File: src/rtl/uart_pkg.sv
// Shared constants, FSM state type and baud divisor helper for the UART receiver.
package uart_pkg;

  localparam int DATA_BITS  = 8;
  localparam int OVERSAMPLE = 16;
  localparam int MID_TICK   = 8;

  typedef enum logic [2:0] {
    IDLE      = 3'd0,
    START     = 3'd1,
    DATA      = 3'd2,
    STOP      = 3'd3,
    WAIT_IDLE = 3'd4
  } rx_state_t;

  function automatic int uart_div(input int clk_freq, input int baud);
    return clk_freq / (baud * OVERSAMPLE);
  endfunction

endpackage

File: src/rtl/uart_rx_tick_gen.sv
// 16x oversampling tick generator: one-clk tick every DIV clocks, restartable via clr.
module uart_rx_tick_gen #(
  parameter int CLK_FREQ = 50_000_000,
  parameter int BAUD     = 9600
) (
  input  logic clk,
  input  logic reset,
  input  logic clr,
  output logic tick
);
  import uart_pkg::*;

  localparam int DIV = uart_div(CLK_FREQ, BAUD);
  localparam int CW  = (DIV > 1) ? $clog2(DIV) : 1;
  localparam logic [CW-1:0] LAST = CW'(DIV - 1);

  logic [CW-1:0] r_cnt;

  always_ff @(posedge clk or negedge reset) begin
    if (!reset) begin
      r_cnt <= '0;
    end else if (clr || (r_cnt == LAST)) begin
      r_cnt <= '0;
    end else begin
      r_cnt <= r_cnt + 1'b1;
    end
  end

  assign tick = (r_cnt == LAST);

endmodule

File: src/rtl/uart_rx.sv
// 8-N-1 UART receiver: input synchronizer, mid-bit sampling FSM, framed byte output.
module uart_rx #(
  parameter int CLK_FREQ   = 50_000_000,
  parameter int BAUD       = 9600,
  parameter int OVERSAMPLE = 16
) (
  input  logic       clk,
  input  logic       reset,
  input  logic       serial_in,
  output logic [7:0] data_out,
  output logic       valid_out,
  output logic       frame_err,
  output logic       busy
);
  import uart_pkg::*;

  localparam int BIT_W = $clog2(DATA_BITS);
  localparam logic [3:0] MID_LAST = 4'(MID_TICK - 1);
  localparam logic [3:0] BIT_LAST = 4'(OVERSAMPLE - 1);
  localparam logic [BIT_W-1:0] IDX_LAST = BIT_W'(DATA_BITS - 1);

  logic                 r_sync1, r_sync2;
  rx_state_t            r_state;
  logic [3:0]           r_tick_cnt;
  logic [BIT_W-1:0]     r_bit_idx;
  logic [DATA_BITS-1:0] r_shift;
  logic [DATA_BITS-1:0] r_data;
  logic                 r_valid, r_ferr;
  logic                 w_rx, w_tick, w_clr;

  always_ff @(posedge clk or negedge reset) begin
    if (!reset) begin
      r_sync1 <= 1'b1;
      r_sync2 <= 1'b1;
    end else begin
      r_sync1 <= serial_in;
      r_sync2 <= r_sync1;
    end
  end

  assign w_rx  = r_sync2;
  // Restart the divider on the start edge so tick phase is aligned to the frame
  assign w_clr = (r_state == IDLE) && !w_rx;

  uart_rx_tick_gen #(
    .CLK_FREQ (CLK_FREQ),
    .BAUD     (BAUD)
  ) u_tick_gen (
    .clk   (clk),
    .reset (reset),
    .clr   (w_clr),
    .tick  (w_tick)
  );

  always_ff @(posedge clk or negedge reset) begin
    if (!reset) begin
      r_state    <= IDLE;
      r_tick_cnt <= '0;
      r_bit_idx  <= '0;
      r_shift    <= '0;
      r_data     <= '0;
      r_valid    <= 1'b0;
      r_ferr     <= 1'b0;
    end else begin
      r_valid <= 1'b0;
      r_ferr  <= 1'b0;
      case (r_state)
        IDLE: begin
          if (!w_rx) begin
            r_tick_cnt <= '0;
            r_state    <= START;
          end
        end
        START: begin
          if (w_tick) begin
            if (r_tick_cnt == MID_LAST) begin
              if (w_rx) begin
                r_state <= IDLE;
              end else begin
                r_tick_cnt <= '0;
                r_bit_idx  <= '0;
                r_state    <= DATA;
              end
            end else begin
              r_tick_cnt <= r_tick_cnt + 4'd1;
            end
          end
        end
        DATA: begin
          if (w_tick) begin
            if (r_tick_cnt == BIT_LAST) begin
              r_tick_cnt         <= '0;
              r_shift[r_bit_idx] <= w_rx;
              r_bit_idx          <= r_bit_idx + 1'b1;
              if (r_bit_idx == IDX_LAST) r_state <= STOP;
            end else begin
              r_tick_cnt <= r_tick_cnt + 4'd1;
            end
          end
        end
        STOP: begin
          if (w_tick) begin
            if (r_tick_cnt == BIT_LAST) begin
              r_tick_cnt <= '0;
              r_data     <= r_shift;
              if (w_rx) begin
                r_valid <= 1'b1;
                r_state <= IDLE;
              end else begin
                r_ferr  <= 1'b1;
                r_state <= WAIT_IDLE;
              end
            end else begin
              r_tick_cnt <= r_tick_cnt + 4'd1;
            end
          end
        end
        WAIT_IDLE: begin
          // A held-low line must not be mistaken for the next start bit
          if (w_rx) r_state <= IDLE;
        end
        default: r_state <= IDLE;
      endcase
    end
  end

  assign data_out  = r_data;
  assign valid_out = r_valid;
  assign frame_err = r_ferr;
  assign busy      = (r_state != IDLE);

endmodule

File: config.mk
export PLATFORM = asap7
export DESIGN_NAME = uart_rx
export DESIGN_NICKNAME = d
export VERILOG_FILES = /design/src/rtl/uart_pkg.sv /design/src/rtl/uart_rx_tick_gen.sv /design/src/rtl/uart_rx.sv
export SDC_FILE = /design/constraint.sdc
export NUM_CORES = 1
export LEC_CHECK = 0
export ABC_AREA = 1
export CAP_MARGIN = 20
export CELL_PAD_IN_SITES_DETAIL_PLACEMENT = 1
export CELL_PAD_IN_SITES_GLOBAL_PLACEMENT = 1
export CORE_MARGIN = 2
export CORE_UTILIZATION = 30
export CORNER = WC
export CTS_BUF_LIST = BUFx16f_ASAP7_75t_R
export CTS_CLUSTER_SIZE = 14
export DETAILED_ROUTE_END_ITERATION = 10
export DONT_BUFFER_PORTS = 1
export PLACE_DENSITY = 0.52
export SETUP_SLACK_MARGIN = 20.0
export SLEW_MARGIN = 25
export SYNTH_ARGS = -nofsm -noshare
export SYNTH_HDL_FRONTEND = slang
export SYNTH_HIERARCHICAL = 1
export SYNTH_MINIMUM_KEEP_SIZE = 0
export SYNTH_SLANG_ARGS = --single-unit
export TNS_END_PERCENT = 10
File: constraint.sdc
# times in ps, capacitances in fF
create_clock -name clk -period 535 [get_ports clk]
set_input_delay 26.75 -clock clk [delete_from_list [all_inputs] [get_ports clk]]
set_output_delay 26.75 -clock clk [all_outputs]
set_load 1 [all_outputs]
==> impl_results.rst, run 1 <==
.. list-table::
   :header-rows: 1

   * - Metric
     - Value
   * - Result of the run
     - complete, no violations
   * - Critical path peak fanout
     - 6
   * - Clock period minus worst slack
     - between 400 and 500 ps
   * - Row Count
     - 40
   * - Register area
     - 14.8 sq um
   * - Initial DRC count
     - 28
   * - Count of placed standard cells in the final layout, fillers left out
     - 391
   * - Longest Clk Path Bufs
     - 2
   * - Vias
     - 2144
   * - Clk Latency, worst-skew pair
     - 56 ps
   * - Total length of routed wires
     - between 600 and 700 um
   * - Number of I/O pins
     - 14
   * - Main combinational cell family by area after synthesis
     - simple AND/OR/NAND/NOR gates
   * - H-tree depth
     - 2
   * - Critical Path AT
     - 508 ps
   * - Router iterations before antenna repair
     - 4
   * - Post-Route Utilization
     - between 30% and 40%
   * - M3 capacity usage during global routing
     - ~7%
   * - Type of the most critical hold path
     - input pin to async pin
   * - Dominant register cell in the synthesized netlist
     - DFFASRHQNx1_ASAP7_75t_R
   * - Power density over cell area
     - 2930 nW/um^2
   * - Initial core utilization
     - between 30% and 40%
   * - Total of endpoints with negative setup slack in the final report
     - 0
   * - Type of destination of the critical path
     - register
   * - Number of antenna diodes
     - 0
   * - Remaining design rule violation count
     - 0
   * - Post-Route Setup TNS
     - 0 ps
   * - Slew at the pin closest to its max-slew limit
     - 166 ps
   * - Maximum achievable frequency
     - 2060 MHz
   * - M4 Track Usage GR
     - 1.00%
   * - Post-route cell area
     - 41.9 sq um
   * - Xor and xnor fraction of the mapped netlist area
     - 2.22%
   * - Cell variety after synth
     - 32
   * - Mapped Avg Cell Area
     - about 0.14 sq um
   * - TritonCTS clock tree
     - built
   * - Port-buffer cells
     - 0
   * - Leading cell types by total area after synthesis
     - DFFASRHQNx1_ASAP7_75t_R (41%), NOR2x1_ASAP7_75t_R (10%), NAND2x1_ASAP7_75t_R (9.0%)
   * - M2 usage
     - 8.52%
   * - Number of vias per cell
     - around 5.5
   * - Maximum number of pins on one net before global-route repair
     - 40
   * - Yosys top cell area share
     - roughly two fifths
   * - Post-synthesis instance total
     - 260
   * - Flops & latches, synth
     - 39
   * - Amount of wire on M3 after detailed routing
     - approximately 300 um
   * - Routed length on M2
     - 297 um
   * - Final critical-path share of the clock period
     - between 90% and 100%
   * - Headroom to the max-slew limit
     - 48.2%
   * - Area used by multi-input combinational logic
     - 18.5 sq um
   * - Post-route clock skew
     - about 3.5 ps
   * - Clock-pin slew on the worst setup and hold paths
     - 14 ps
   * - Gr busiest metal
     - M2
   * - Share of post-route cells with drive strength above 1
     - roughly 15%
   * - Fraction of the mapped netlist area in compound gates
     - 17.1%
   * - Filler Cell Count
     - between 700 and 800
   * - Synthesized-area fraction occupied by and/or/nand/nor cells
     - between 30% and 40%
   * - Core box area
     - around 120 sq um
   * - Required @ worst endpoint
     - 559 ps
   * - Async S/R FF share, synth
     - 100%
   * - Placed wire-length estimate after detailed placement
     - around 480 um
   * - Detail Route M4 WL
     - 25 um
   * - Max IR drop VDD
     - between 0.0015 and 0.002 V
   * - Count of hold buffers inserted by post-cts repair
     - 5
   * - Yosys warns
     - 33
   * - Number of maximum-capacitance violations
     - 0
   * - Chip Width
     - 15.0 um
   * - Number of sinks on the clock net
     - 39
   * - CP Class
     - register to register
   * - Total routing usage reported by global routing
     - 3.67%
   * - Number of cells in the design after placement
     - between 300 and 400
   * - Area leader, netlist
     - DFFASRHQNx1_ASAP7_75t_R
   * - Worst Setup Slack post-DPL
     - 50.3 ps
   * - Root Buffer Master
     - BUFx16f_ASAP7_75t_R
   * - Post-DP Area
     - 39.7 sq um
   * - Worst hold slack across all endpoints
     - 5.17 ps
   * - Number of slew-limit violations in the final report
     - 0
   * - Syn Std Cell Area
     - 36.1 sq um
   * - Post-layout worst setup margin
     - 50.3 ps
   * - Startpoint kind of the worst setup timing path
     - register
   * - Die Ht
     - 15.0 um
   * - Post-route ant nets
     - 0
   * - Overall power
     - 0.123 mW
   * - Number of clock buffers inserted by TritonCTS
     - 5
   * - Routed WL per cell
     - about 1.6 um
   * - First-pass GRT wire length
     - 1.07 mm
   * - Area overhead of the layout relative to synthesis
     - 16.2%
   * - Unrepaired setup endpoints after global routing
     - false
   * - Via count of the first global-routing pass
     - 2111
   * - Overflow left after global routing
     - 0
   * - Post-CTS Setup Inserts
     - 0
   * - Die Footprint
     - 224 sq um
   * - Count of final hold-check violations
     - 0
   * - Layout Nets
     - 314
   * - Adder-cell area share of the yosys netlist
     - 0%
   * - Fraction of the yosys area taken by sequential cells
     - 41.0%
   * - Static Leakage
     - 441 nW
   * - Placer Congestion
     - 0.516
==> synth_stat cells, types with 2 or more instances <==
master / count
AOI21x1_ASAP7_75t_R: 9
NOR3x1_ASAP7_75t_R: 5
INVx1_ASAP7_75t_R: 35
AO21x1_ASAP7_75t_R: 13
XOR2x2_ASAP7_75t_R: 4
NAND2x2_ASAP7_75t_R: 2
DFFASRHQNx1_ASAP7_75t_R: 39
AND3x1_ASAP7_75t_R: 3
OA21x2_ASAP7_75t_R: 5
NOR2x2_ASAP7_75t_R: 2
AND2x2_ASAP7_75t_R: 5
INVx2_ASAP7_75t_R: 2
OR3x1_ASAP7_75t_R: 4
NAND2x1_ASAP7_75t_R: 37
NOR2x1_ASAP7_75t_R: 42
OAI21x1_ASAP7_75t_R: 27
NAND3x1_ASAP7_75t_R: 8
BUFx6f_ASAP7_75t_R: 2
TIEHIx1_ASAP7_75t_R: 2
BUFx3_ASAP7_75t_R: 2
==> critical path: stages (launching register included) <==
cell and delay, ps:
DFFASRHQNx1_ASAP7_75t_R 101, INVx1_ASAP7_75t_R 43, AND4x2_ASAP7_75t_R 59, AND4x1_ASAP7_75t_R 62, BUFx2_ASAP7_75t_R 57, INVx1_ASAP7_75t_R 31
OAI21x1_ASAP7_75t_R 18, NAND2x1_ASAP7_75t_R 18, NOR2x1_ASAP7_75t_R 23, NAND3x1_ASAP7_75t_R 20, NAND2x1_ASAP7_75t_R 18
==> layout make-up <==
type | count | area share (%)
sequential | 39 | 35.3
inverter | 38 | 4.18
tie | 39 | 4.07
timing repair buffer | 14 | 2.61
clock buffer | 5 | 3.83
tap | 80 | 5.57
clock inverter | 2 | 0.278
multi-input combinational | 174 | 44.2
==> state kept, by name (all words and copies together), names as in the netlist <==
name / count
u_tick_gen/r_cnt: 9
data_out: 8
r_shift: 8
r_tick_cnt: 4
r_bit_idx: 3
r_state: 3
frame_err: 1
r_sync1: 1
r_sync2: 1
valid_out: 1
==> power by group <==
group / switching [mW] / leakage (nW) / internal [mW]
sequential: 0.000231 / 75.3 / 0.0394
clock: 0.0272 / 36.8 / 0.0510
combinational: 0.00357 / 329 / 0.000739
==> worst paths after layout <==
check,from,endpoint,slack (ps),cells after the start
min in group clk,serial_in,r_sync1,25,3
worst max register to register,u_tick_gen/r_cnt[8],r_state[0],50,10
worst min-delay path,reset,u_tick_gen/r_cnt[6],5,2
worst max-delay path,u_tick_gen/r_cnt[8],r_state[0],50,10
max in group asynchronous,reset,r_sync1,472,2
worst min register to register,r_sync1,r_sync2,68,1
==> placed cells by master, fill, tap and decap left out, types with 5 or more instances in the layout <==
cell                     instances
TIEHIx1_ASAP7_75t_R             39
BUFx16f_ASAP7_75t_R              5
AND2x2_ASAP7_75t_R               5
OAI21x1_ASAP7_75t_R             27
AOI21x1_ASAP7_75t_R              9
INVx1_ASAP7_75t_R               35
NOR3x1_ASAP7_75t_R               5
BUFx2_ASAP7_75t_R               13
NOR2x1_ASAP7_75t_R              42
DFFASRHQNx1_ASAP7_75t_R         39
NAND3x1_ASAP7_75t_R              8
AO21x1_ASAP7_75t_R              13
NAND2x1_ASAP7_75t_R             37
OA21x2_ASAP7_75t_R               5
==> cells by family (layout without fill, tap and decap cells) <==
family                    Yosys count  count (layout)
and+or+nand+nor                   113             113
other                               2              39
DFF                                39              39
xor gates and xnor gates            5               5
AOI/OAI and AO/OA                  56              56
buffers and inverters              45              59
==> metal layers <==
metal | part of all wire (%) | vias to the layer above
M7 | 0 | -
M6 | 0 | 0
M5 | 2.8 | 0
M4 | 3.9 | 12
M3 | 47 | 38
M2 | 46 | 1217
M1 | - | 877
Note: power is estimated with default switching activity, not from simulation.
==> run 2: changes to the inputs <==
- CORE_UTILIZATION: 30 -> 42
- PLACE_DENSITY: 0.52 -> 0.68
==> run 2 against run 1 <==
Maximum frequency increased by 0.75%. Highest routed layer unchanged. Global-route usage rose by 0.78 points. Worst setup slack improved by 3.6 ps.
==> impl_results.rst, run 2 (synthesized netlist as in run 1, its figures left out) <==
.. list-table::
   :header-rows: 1

   * - Metric
     - Value
   * - Share of post-route cells with drive strength above 1
     - 15.4% (unchanged)
   * - Post-route clock skew
     - 4.17 ps (+0.688 ps)
   * - Number of cells in the design after placement
     - 364 (-4.0%)
   * - Startpoint kind of the worst setup timing path
     - register
   * - Type of destination of the critical path
     - register
   * - Number of vias per cell
     - 5.84 (+6.6%)
   * - Die Ht
     - 13.3 um (-11%)
   * - Clk Latency, worst-skew pair
     - 56 ps (about the same)
   * - Headroom to the max-slew limit
     - 54.2% (+6.0 points)
   * - Post-route ant nets
     - 0 (unchanged)
   * - Placed wire-length estimate after detailed placement
     - 472 um (-1.3%)
   * - Max IR drop VDD
     - 0.00130 V (-18%)
   * - H-tree depth
     - 2 (unchanged)
   * - CP Class
     - register to register
   * - Post-Route Utilization
     - 50.8% (+15 points)
   * - Slew at the pin closest to its max-slew limit
     - 147 ps (-19.2 ps)
   * - Layout Nets
     - 313 (-0.32%)
   * - Maximum achievable frequency
     - 2080 MHz (+0.75%)
   * - Highest-count cells in the layout ignoring fill and taps
     - NOR2x1_ASAP7_75t_R (42), DFFASRHQNx1_ASAP7_75t_R (39), TIEHIx1_ASAP7_75t_R (39)
   * - Routed WL per cell
     - 1.63 um (-1.4%)
   * - Post-CTS Setup Inserts
     - 0 (unchanged)
   * - Initial DRC count
     - 60 (+110%)
   * - Area overhead of the layout relative to synthesis
     - 15.2%
   * - Overall power
     - 0.126 mW (+2.8%)
   * - Via count of the first global-routing pass
     - 2204 (+4.4%)
   * - Power density over cell area
     - 3040 nW/um^2 (+3.7%)
   * - Unrepaired setup endpoints after global routing
     - false
   * - Post-DP Area
     - 39.3 sq um (-1.2%)
   * - Maximum number of pins on one net before global-route repair
     - 40 (unchanged)
   * - Port-buffer cells
     - 0 (unchanged)
   * - Result of the run
     - complete, no violations
   * - Total of endpoints with negative setup slack in the final report
     - 0 (unchanged)
   * - Chip Width
     - 13.3 um (-11%)
   * - Count of hold buffers inserted by post-cts repair
     - 5 (unchanged)
   * - Total length of routed wires
     - 613 um (-5.0%)
   * - Critical path peak fanout
     - 6 (unchanged)
   * - CP peak stage delay
     - 101 ps (about the same)
   * - Vias
     - 2203 (+2.8%)
   * - Type of the most critical hold path
     - input pin to async pin
   * - Top reg by flops
     - u_tick_gen/r_cnt
   * - Row Count
     - 33 (-18%)
   * - Overflow left after global routing
     - 0 (unchanged)
   * - Max reg flops
     - 9 (unchanged)
   * - Final critical-path share of the clock period
     - 89.9% (-0.67 points)
   * - Filler Cell Count
     - 558 (-21%)
   * - Die Footprint
     - 176 sq um (-21%)
   * - Most common cell after layout, fill and taps aside
     - NOR2x1_ASAP7_75t_R
   * - Static Leakage
     - 441 nW (about the same)
   * - Post-Route Setup TNS
     - 0 ps (unchanged)
   * - First-pass GRT wire length
     - 1.05 mm (-1.2%)
   * - Total routing usage reported by global routing
     - 4.45% (+0.78 points)
   * - Cell type of the slowest stage on the worst timing path
     - DFFASRHQNx1_ASAP7_75t_R
   * - Clock-pin slew on the worst setup and hold paths
     - 16 ps (+2 ps)
   * - Core box area
     - 81.8 sq um (-31%)
   * - Number of slew-limit violations in the final report
     - 0 (unchanged)
   * - Router iterations before antenna repair
     - 2 (-2)
   * - Number of sinks on the clock net
     - 39 (unchanged)
   * - Clock period minus worst slack
     - 481 ps (-3.59 ps)
   * - Longest Clk Path Bufs
     - 2 (unchanged)
   * - Number of maximum-capacitance violations
     - 0 (unchanged)
   * - Cell-by-cell listing of the critical path
     - INVx1, AND4x2, AND4x1, BUFx2, INVx1, OAI21x1, NAND2x1, NOR2x1, NAND3x1, NAND2x1
   * - Required @ worst endpoint
     - 559 ps (about the same)
   * - Placer Congestion
     - 0.537 (+4.0%)
   * - Count of final hold-check violations
     - 0 (unchanged)
   * - Initial core utilization
     - 44.1% (+13 points)
   * - Critical Path AT
     - 505 ps (-4 ps)
   * - Number of I/O pins
     - 14 (unchanged)
   * - Remaining design rule violation count
     - 0 (unchanged)
   * - TritonCTS clock tree
     - built
   * - Root Buffer Master
     - BUFx16f_ASAP7_75t_R
   * - Post-route cell area
     - 41.5 sq um (-0.87%)
   * - Number of antenna diodes
     - 0 (unchanged)
   * - Count of placed standard cells in the final layout, fillers left out
     - 377 (-3.6%)
   * - Number of clock buffers inserted by TritonCTS
     - 5 (unchanged)
## run 2: changes by cell type in the layout (fill, tap and decap cells not counted), sizes merged
cell	before	now
BUF	19	18
INV	40	41
## run 2: worst paths after layout
kind                                           from                   to  slack, ps  cells past startpoint
worst max register to register  u_tick_gen/r_cnt[8]           r_state[0]         54                     10
max in group asynchronous                     reset              r_sync1        474                      2
worst max-delay path            u_tick_gen/r_cnt[8]           r_state[0]         54                     10
worst min-delay path                          reset  u_tick_gen/r_cnt[5]        0.4                      2
worst min register to register              r_sync1              r_sync2         68                      1
min in group clk                          serial_in              r_sync1         25                      3
## run 2: cell type report
cell class              instances  area [sq um]  area share, %
inverters                      38          1.75           4.21
repair buffers                 13          1.02           2.46
clock inverters                 3         0.233          0.562
tie cells                      39          1.71           4.11
flip-flops and latches         39          14.8           35.6
well taps                      66          1.92           4.63
multi-input cells             174          18.5           44.6
clock buffers                   5          1.60           3.86
## run 2: worst max-delay path, delay by kind of cell, from the launching register on
kind | cells | cell delay (ps)
and+or+nand+nor | 6 | 200
DFF | 1 | 101
AOI/OAI and AO/OA | 1 | 18
buffers and inverters | 3 | 129
## run 2: metal layers
metal  global-route usage, %  vias up  routed length, um
M6                         0        0                  0
M7                         0        -                  0
M3                      8.81       51                298
M4                      1.20       12                 24
M2                      10.6     1264                277
M1                         -      876                  -
M5                     0.958        0                 13
## run 2: stage by stage
stage	setup WS (ps)	hold WS, ps
2_1_floorplan	63.0	-16.1
3_3_place_gp	60.4	-9.94
3_5_place_dp	59.8	-10.1
4_1_cts	53.9	3.30
5_1_grt	33.8	4.67
6_report	53.9	0.423
## run 2: power breakdown
| group | internal, mW | switching (mW) | total [mW] |
|---|---|---|---|
| clock network | 0.0523 | 0.0294 | 0.0818 |
| registers | 0.0394 | 0.000234 | 0.0397 |
| logic | 0.000740 | 0.00353 | 0.00459 |
| total | 0.0925 | 0.0332 | 0.126 |
==> run 3: changes to the inputs <==
- ABC_AREA: 1 -> 0
==> run 3 against run 2 <==
Core utilization shrank 0.36 points. Total power shrank 1.0%. Register-to-register slack lost 4 ps. Non-clock buffer count shrank 3. Maximum frequency shrank 0.83%.
==> impl_results.rst, run 3 <==
.. list-table::
   :header-rows: 1

   * - Metric
     - Value
   * - Result of the run
     - complete, no violations
   * - Number of sinks on the clock net
     - 39 (unchanged)
   * - Post-Route Setup TNS
     - 0 ps (unchanged)
   * - Amount of wire on M3 after detailed routing
     - 252 um (-15%)
   * - Initial core utilization
     - 43.4% (-0.71 points)
   * - Vias
     - 1939 (-12%)
   * - Clk Latency, worst-skew pair
     - 57 ps (about the same)
   * - Die Footprint
     - 158 sq um (-10%)
   * - Filler Cell Count
     - 453 (-19%)
   * - Share of post-route cells with drive strength above 1
     - 22.0% (+6.6 points)
   * - Die Ht
     - 12.6 um (-5.3%)
   * - Endpoint of the worst-slack reg-to-reg timing path
     - data_out[3]
   * - Port-buffer cells
     - 0 (unchanged)
   * - Source of the worst register-to-register timing path
     - u_tick_gen/r_cnt[6]
   * - Placer Congestion
     - 0.516 (-3.9%)
   * - Routed WL per cell
     - 1.64 um (+0.81%)
   * - Power density over cell area
     - 3490 nW/um^2 (+15%)
   * - Routed length on M2
     - 226 um (-18%)
   * - Number of cells in the design after placement
     - 303 (-17%)
   * - Top-count cell post-synth
     - DFFASRHQNx1_ASAP7_75t_R
   * - Mapped Avg Cell Area
     - 0.147 sq um (+6.2%)
   * - Main combinational cell family by area after synthesis
     - simple AND/OR/NAND/NOR gates
   * - Type of destination of the critical path
     - register
   * - Slew at the pin closest to its max-slew limit
     - 161 ps (+14.3 ps)
   * - Total routing usage reported by global routing
     - 4.12% (-0.32 points)
   * - Longest Clk Path Bufs
     - 2 (unchanged)
   * - Final critical-path share of the clock period
     - 90.7% (+0.75 points)
   * - Post-synthesis instance total
     - 209 (-20%)
   * - Top reg by flops
     - u_tick_gen/r_cnt
   * - Switch share
     - 25.5% (-0.83 points)
   * - Flops & latches, synth
     - 39 (unchanged)
   * - Overflow left after global routing
     - 0 (unchanged)
   * - Post-route ant nets
     - 0 (unchanged)
   * - Setup slack of the worst register-to-register path
     - 50 ps (-4 ps)
   * - Worst Reg-to-Reg Cells
     - 7 (-3)
   * - Area leader, netlist
     - DFFASRHQNx1_ASAP7_75t_R
   * - Initial DRC count
     - 7 (-88%)
   * - Total of endpoints with negative setup slack in the final report
     - 0 (unchanged)
   * - Fraction of the mapped netlist area in compound gates
     - 15.3% (-1.8 points)
   * - Max reg flops
     - 9 (unchanged)
   * - CP Class
     - register to register
   * - Synthesized-area fraction occupied by and/or/nand/nor cells
     - 26.4% (-5.6 points)
   * - Required @ worst endpoint
     - 559 ps (about the same)
   * - Number of antenna diodes
     - 0 (unchanged)
   * - Clock period minus worst slack
     - 485 ps (+4.01 ps)
   * - Type of the most critical hold path
     - input pin to async pin
   * - Critical Path AT
     - 509 ps (+4 ps)
   * - M4 Track Usage GR
     - 1.59% (+0.39 points)
   * - Cell internal power dissipation
     - 0.0926 mW (+0.12%)
   * - Yosys warns
     - 33 (unchanged)
   * - Share of total power in combinational logic
     - 3.7% (about the same)
   * - Syn Std Cell Area
     - 30.8 sq um (-15%)
   * - Part of the total power dissipated in sequential elements
     - 31.8% (+0.3 points)
   * - Remaining design rule violation count
     - 0 (unchanged)
   * - Number of maximum-capacitance violations
     - 0 (unchanged)
   * - Cell type of the slowest stage on the worst timing path
     - DFFASRHQNx1_ASAP7_75t_R
   * - Most common library cells after synthesis
     - DFFASRHQNx1_ASAP7_75t_R (39), INVx1_ASAP7_75t_R (23), NAND2x1_ASAP7_75t_R (19)
   * - Switching power summed over all nets
     - 0.0318 mW (-4.2%)
   * - Static Leakage
     - 405 nW (-8.2%)
   * - Root Buffer Master
     - BUFx16f_ASAP7_75t_R
   * - Max IR drop VDD
     - 0.00128 V (-1.7%)
   * - Gr busiest metal
     - M2
   * - Cell-by-cell listing of the critical path
     - INVx1, AND5x1, AND2x2, AND3x4, AND4x1, BUFx3, OA21x2
   * - Post-Route Utilization
     - 50.4% (-0.36 points)
   * - Leading cell types by total area after synthesis
     - DFFASRHQNx1_ASAP7_75t_R (48%), NAND2x1_ASAP7_75t_R (5.4%), AND3x1_ASAP7_75t_R (4.5%)
   * - Row Count
     - 31 (-6.1%)
   * - Maximum number of pins on one net before global-route repair
     - 40 (unchanged)
   * - Number of vias per cell
     - 6.14 (+5.0%)
   * - Detail Route M4 WL
     - 29 um (+21%)
   * - Maximum achievable frequency
     - 2060 MHz (-0.83%)
   * - Layout Nets
     - 256 (-18%)
   * - Adder-cell area share of the yosys netlist
     - 0% (unchanged)
   * - Area overhead of the layout relative to synthesis
     - 16.2%
   * - M2 usage
     - 9.60% (-0.99 points)
   * - Dominant register cell in the synthesized netlist
     - DFFASRHQNx1_ASAP7_75t_R
   * - Headroom to the max-slew limit
     - 49.7% (-4.5 points)
   * - Number of slew-limit violations in the final report
     - 0 (unchanged)
   * - Highest-count cells in the layout ignoring fill and taps
     - DFFASRHQNx1_ASAP7_75t_R (39), TIEHIx1_ASAP7_75t_R (39), INVx1_ASAP7_75t_R (23)
   * - Worst hold slack across all endpoints
     - 3.21 ps (+2.79 ps)
   * - TritonCTS clock tree
     - built
   * - Count of placed standard cells in the final layout, fillers left out
     - 316 (-16%)
   * - CP bufs+invs
     - 2 (-1)
   * - Router iterations before antenna repair
     - 4 (+2)
   * - CP peak stage delay
     - 101 ps (about the same)
   * - Via count of the first global-routing pass
     - 1838 (-17%)
   * - Chip Width
     - 12.6 um (-5.3%)
   * - Number of clock buffers inserted by TritonCTS
     - 5 (unchanged)
   * - Count of final hold-check violations
     - 0 (unchanged)
   * - Cell family with most CP delay
     - simple AND/OR/NAND/NOR gates
   * - Cell variety after synth
     - 35 (+9.4%)
   * - H-tree depth
     - 2 (unchanged)
   * - Unrepaired setup endpoints after global routing
     - false
   * - First-pass GRT wire length
     - 880 um (-16%)
   * - Yosys top cell area share
     - 48.0% (+7.0 points)
   * - Share of total power in the clock network
     - 64.5% (-0.4 points)
   * - Critical path peak fanout
     - 19 (+13)
   * - Clock-pin slew on the worst setup and hold paths
     - 16 ps (about the same)
   * - Number of I/O pins
     - 14 (unchanged)
   * - Total length of routed wires
     - 518 um (-15%)
   * - M3 capacity usage during global routing
     - 7.75% (-1.1 points)
   * - Xor and xnor fraction of the mapped netlist area
     - 2.65% (+0.43 points)
   * - Fraction of the yosys area taken by sequential cells
     - 48.0% (+7.0 points)
   * - Post-route clock skew
     - 3.36 ps (-0.815 ps)
   * - Async S/R FF share, synth
     - 100% (unchanged)
   * - Startpoint kind of the worst setup timing path
     - register
   * - Placed wire-length estimate after detailed placement
     - 374 um (-21%)
   * - Core box area
     - 71.0 sq um (-13%)
[run 3: cell count changes after synthesis, sizes merged, moves of 7 or more]
cell / previous run / this run
NAND2: 39 / 19
OR4: 1 / 8
AND3: 3 / 18
AO21: 14 / 7
NAND3: 9 / 0
OA21: 5 / 13
OAI21: 27 / 5
INV: 38 / 26
NOR2: 44 / 5
[run 3: how the worst max path moves through the flow]
stage,cells after the start,to,slack [ps],startpoint
4_1_cts,7,r_state[2],46,u_tick_gen/r_cnt[6]
5_1_grt,7,data_out[3],32,u_tick_gen/r_cnt[6]
2_1_floorplan,8,data_out[0],58,u_tick_gen/r_cnt[0]
3_5_place_dp,7,r_state[2],50,u_tick_gen/r_cnt[6]
3_3_place_gp,7,r_state[2],57,u_tick_gen/r_cnt[6]
6_report,7,data_out[3],50,u_tick_gen/r_cnt[6]
[run 3: layout make-up]
type	count	area (sq um)	share of cell area, %
clock buffers	5	1.60	4.48
tie cells	39	1.71	4.77
clock inverters	3	0.233	0.652
flip-flops and latches	39	14.8	41.3
inverters	26	1.18	3.30
multi-input cells	132	13.6	38.1
repair buffers	10	0.816	2.28
well taps	62	1.81	5.05
[run 3: stage by stage]
| step | area (sq um) | worst slack [ps] | power [mW] |
|---|---|---|---|
| 2_1_floorplan | 32.4 | 57.5 | 0.0429 |
| 3_3_place_gp | 33.5 | 56.5 | 0.0431 |
| 3_5_place_dp | 33.5 | 50.4 | 0.0431 |
| 4_1_cts | 35.8 | 46.4 | 0.126 |
| 5_1_grt | 35.8 | 32.3 | 0.129 |
| 6_report | 35.8 | 49.8 | 0.125 |
[run 3: cells by family (layout without fill, tap and decap cells)]
kind of cell / count (synthesis) / after routing
and+or+nand+nor: 84 / 84
DFF: 39 / 39
AOI/OAI and AO/OA: 43 / 43
other: 2 / 39
xor gates and xnor gates: 5 / 5
buffers and inverters: 36 / 44
[run 3: per-layer routing]
| metal | vias to the layer above | part of all wire, % |
|---|---|---|
| M7 | - | 0 |
| M1 | 757 | - |
| M2 | 1114 | 44 |
| M4 | 14 | 5.6 |
| M3 | 54 | 49 |
| M5 | 0 | 1.7 |
| M6 | 0 | 0 |
[run 3: timing repair]
item / in CTS / in global routing
hold buffers: 5 / 0
setup buffers: 0 / 0
endpoints found under the hold margin: 40 / 0
[run 3: power by group through the flow]
stage                     Sequential [mW]  Combinational (mW)  Clock (mW)
after detailed placement           0.0404             0.00268           0
final                              0.0397             0.00464      0.0805
after floorplan                    0.0404             0.00252           0
after global placement             0.0404             0.00268           0
after CTS                          0.0397             0.00461      0.0814
after global routing               0.0396             0.00501      0.0843
[run 3: worst register-to-register path, stage delays in order, from the launching register on]
cell,delay (ps)
DFFASRHQNx1_ASAP7_75t_R,101
INVx1_ASAP7_75t_R,31
AND5x1_ASAP7_75t_R,71
AND2x2_ASAP7_75t_R,42
AND3x4_ASAP7_75t_R,48
AND4x1_ASAP7_75t_R,47
BUFx3_ASAP7_75t_R,61
OA21x2_ASAP7_75t_R,52
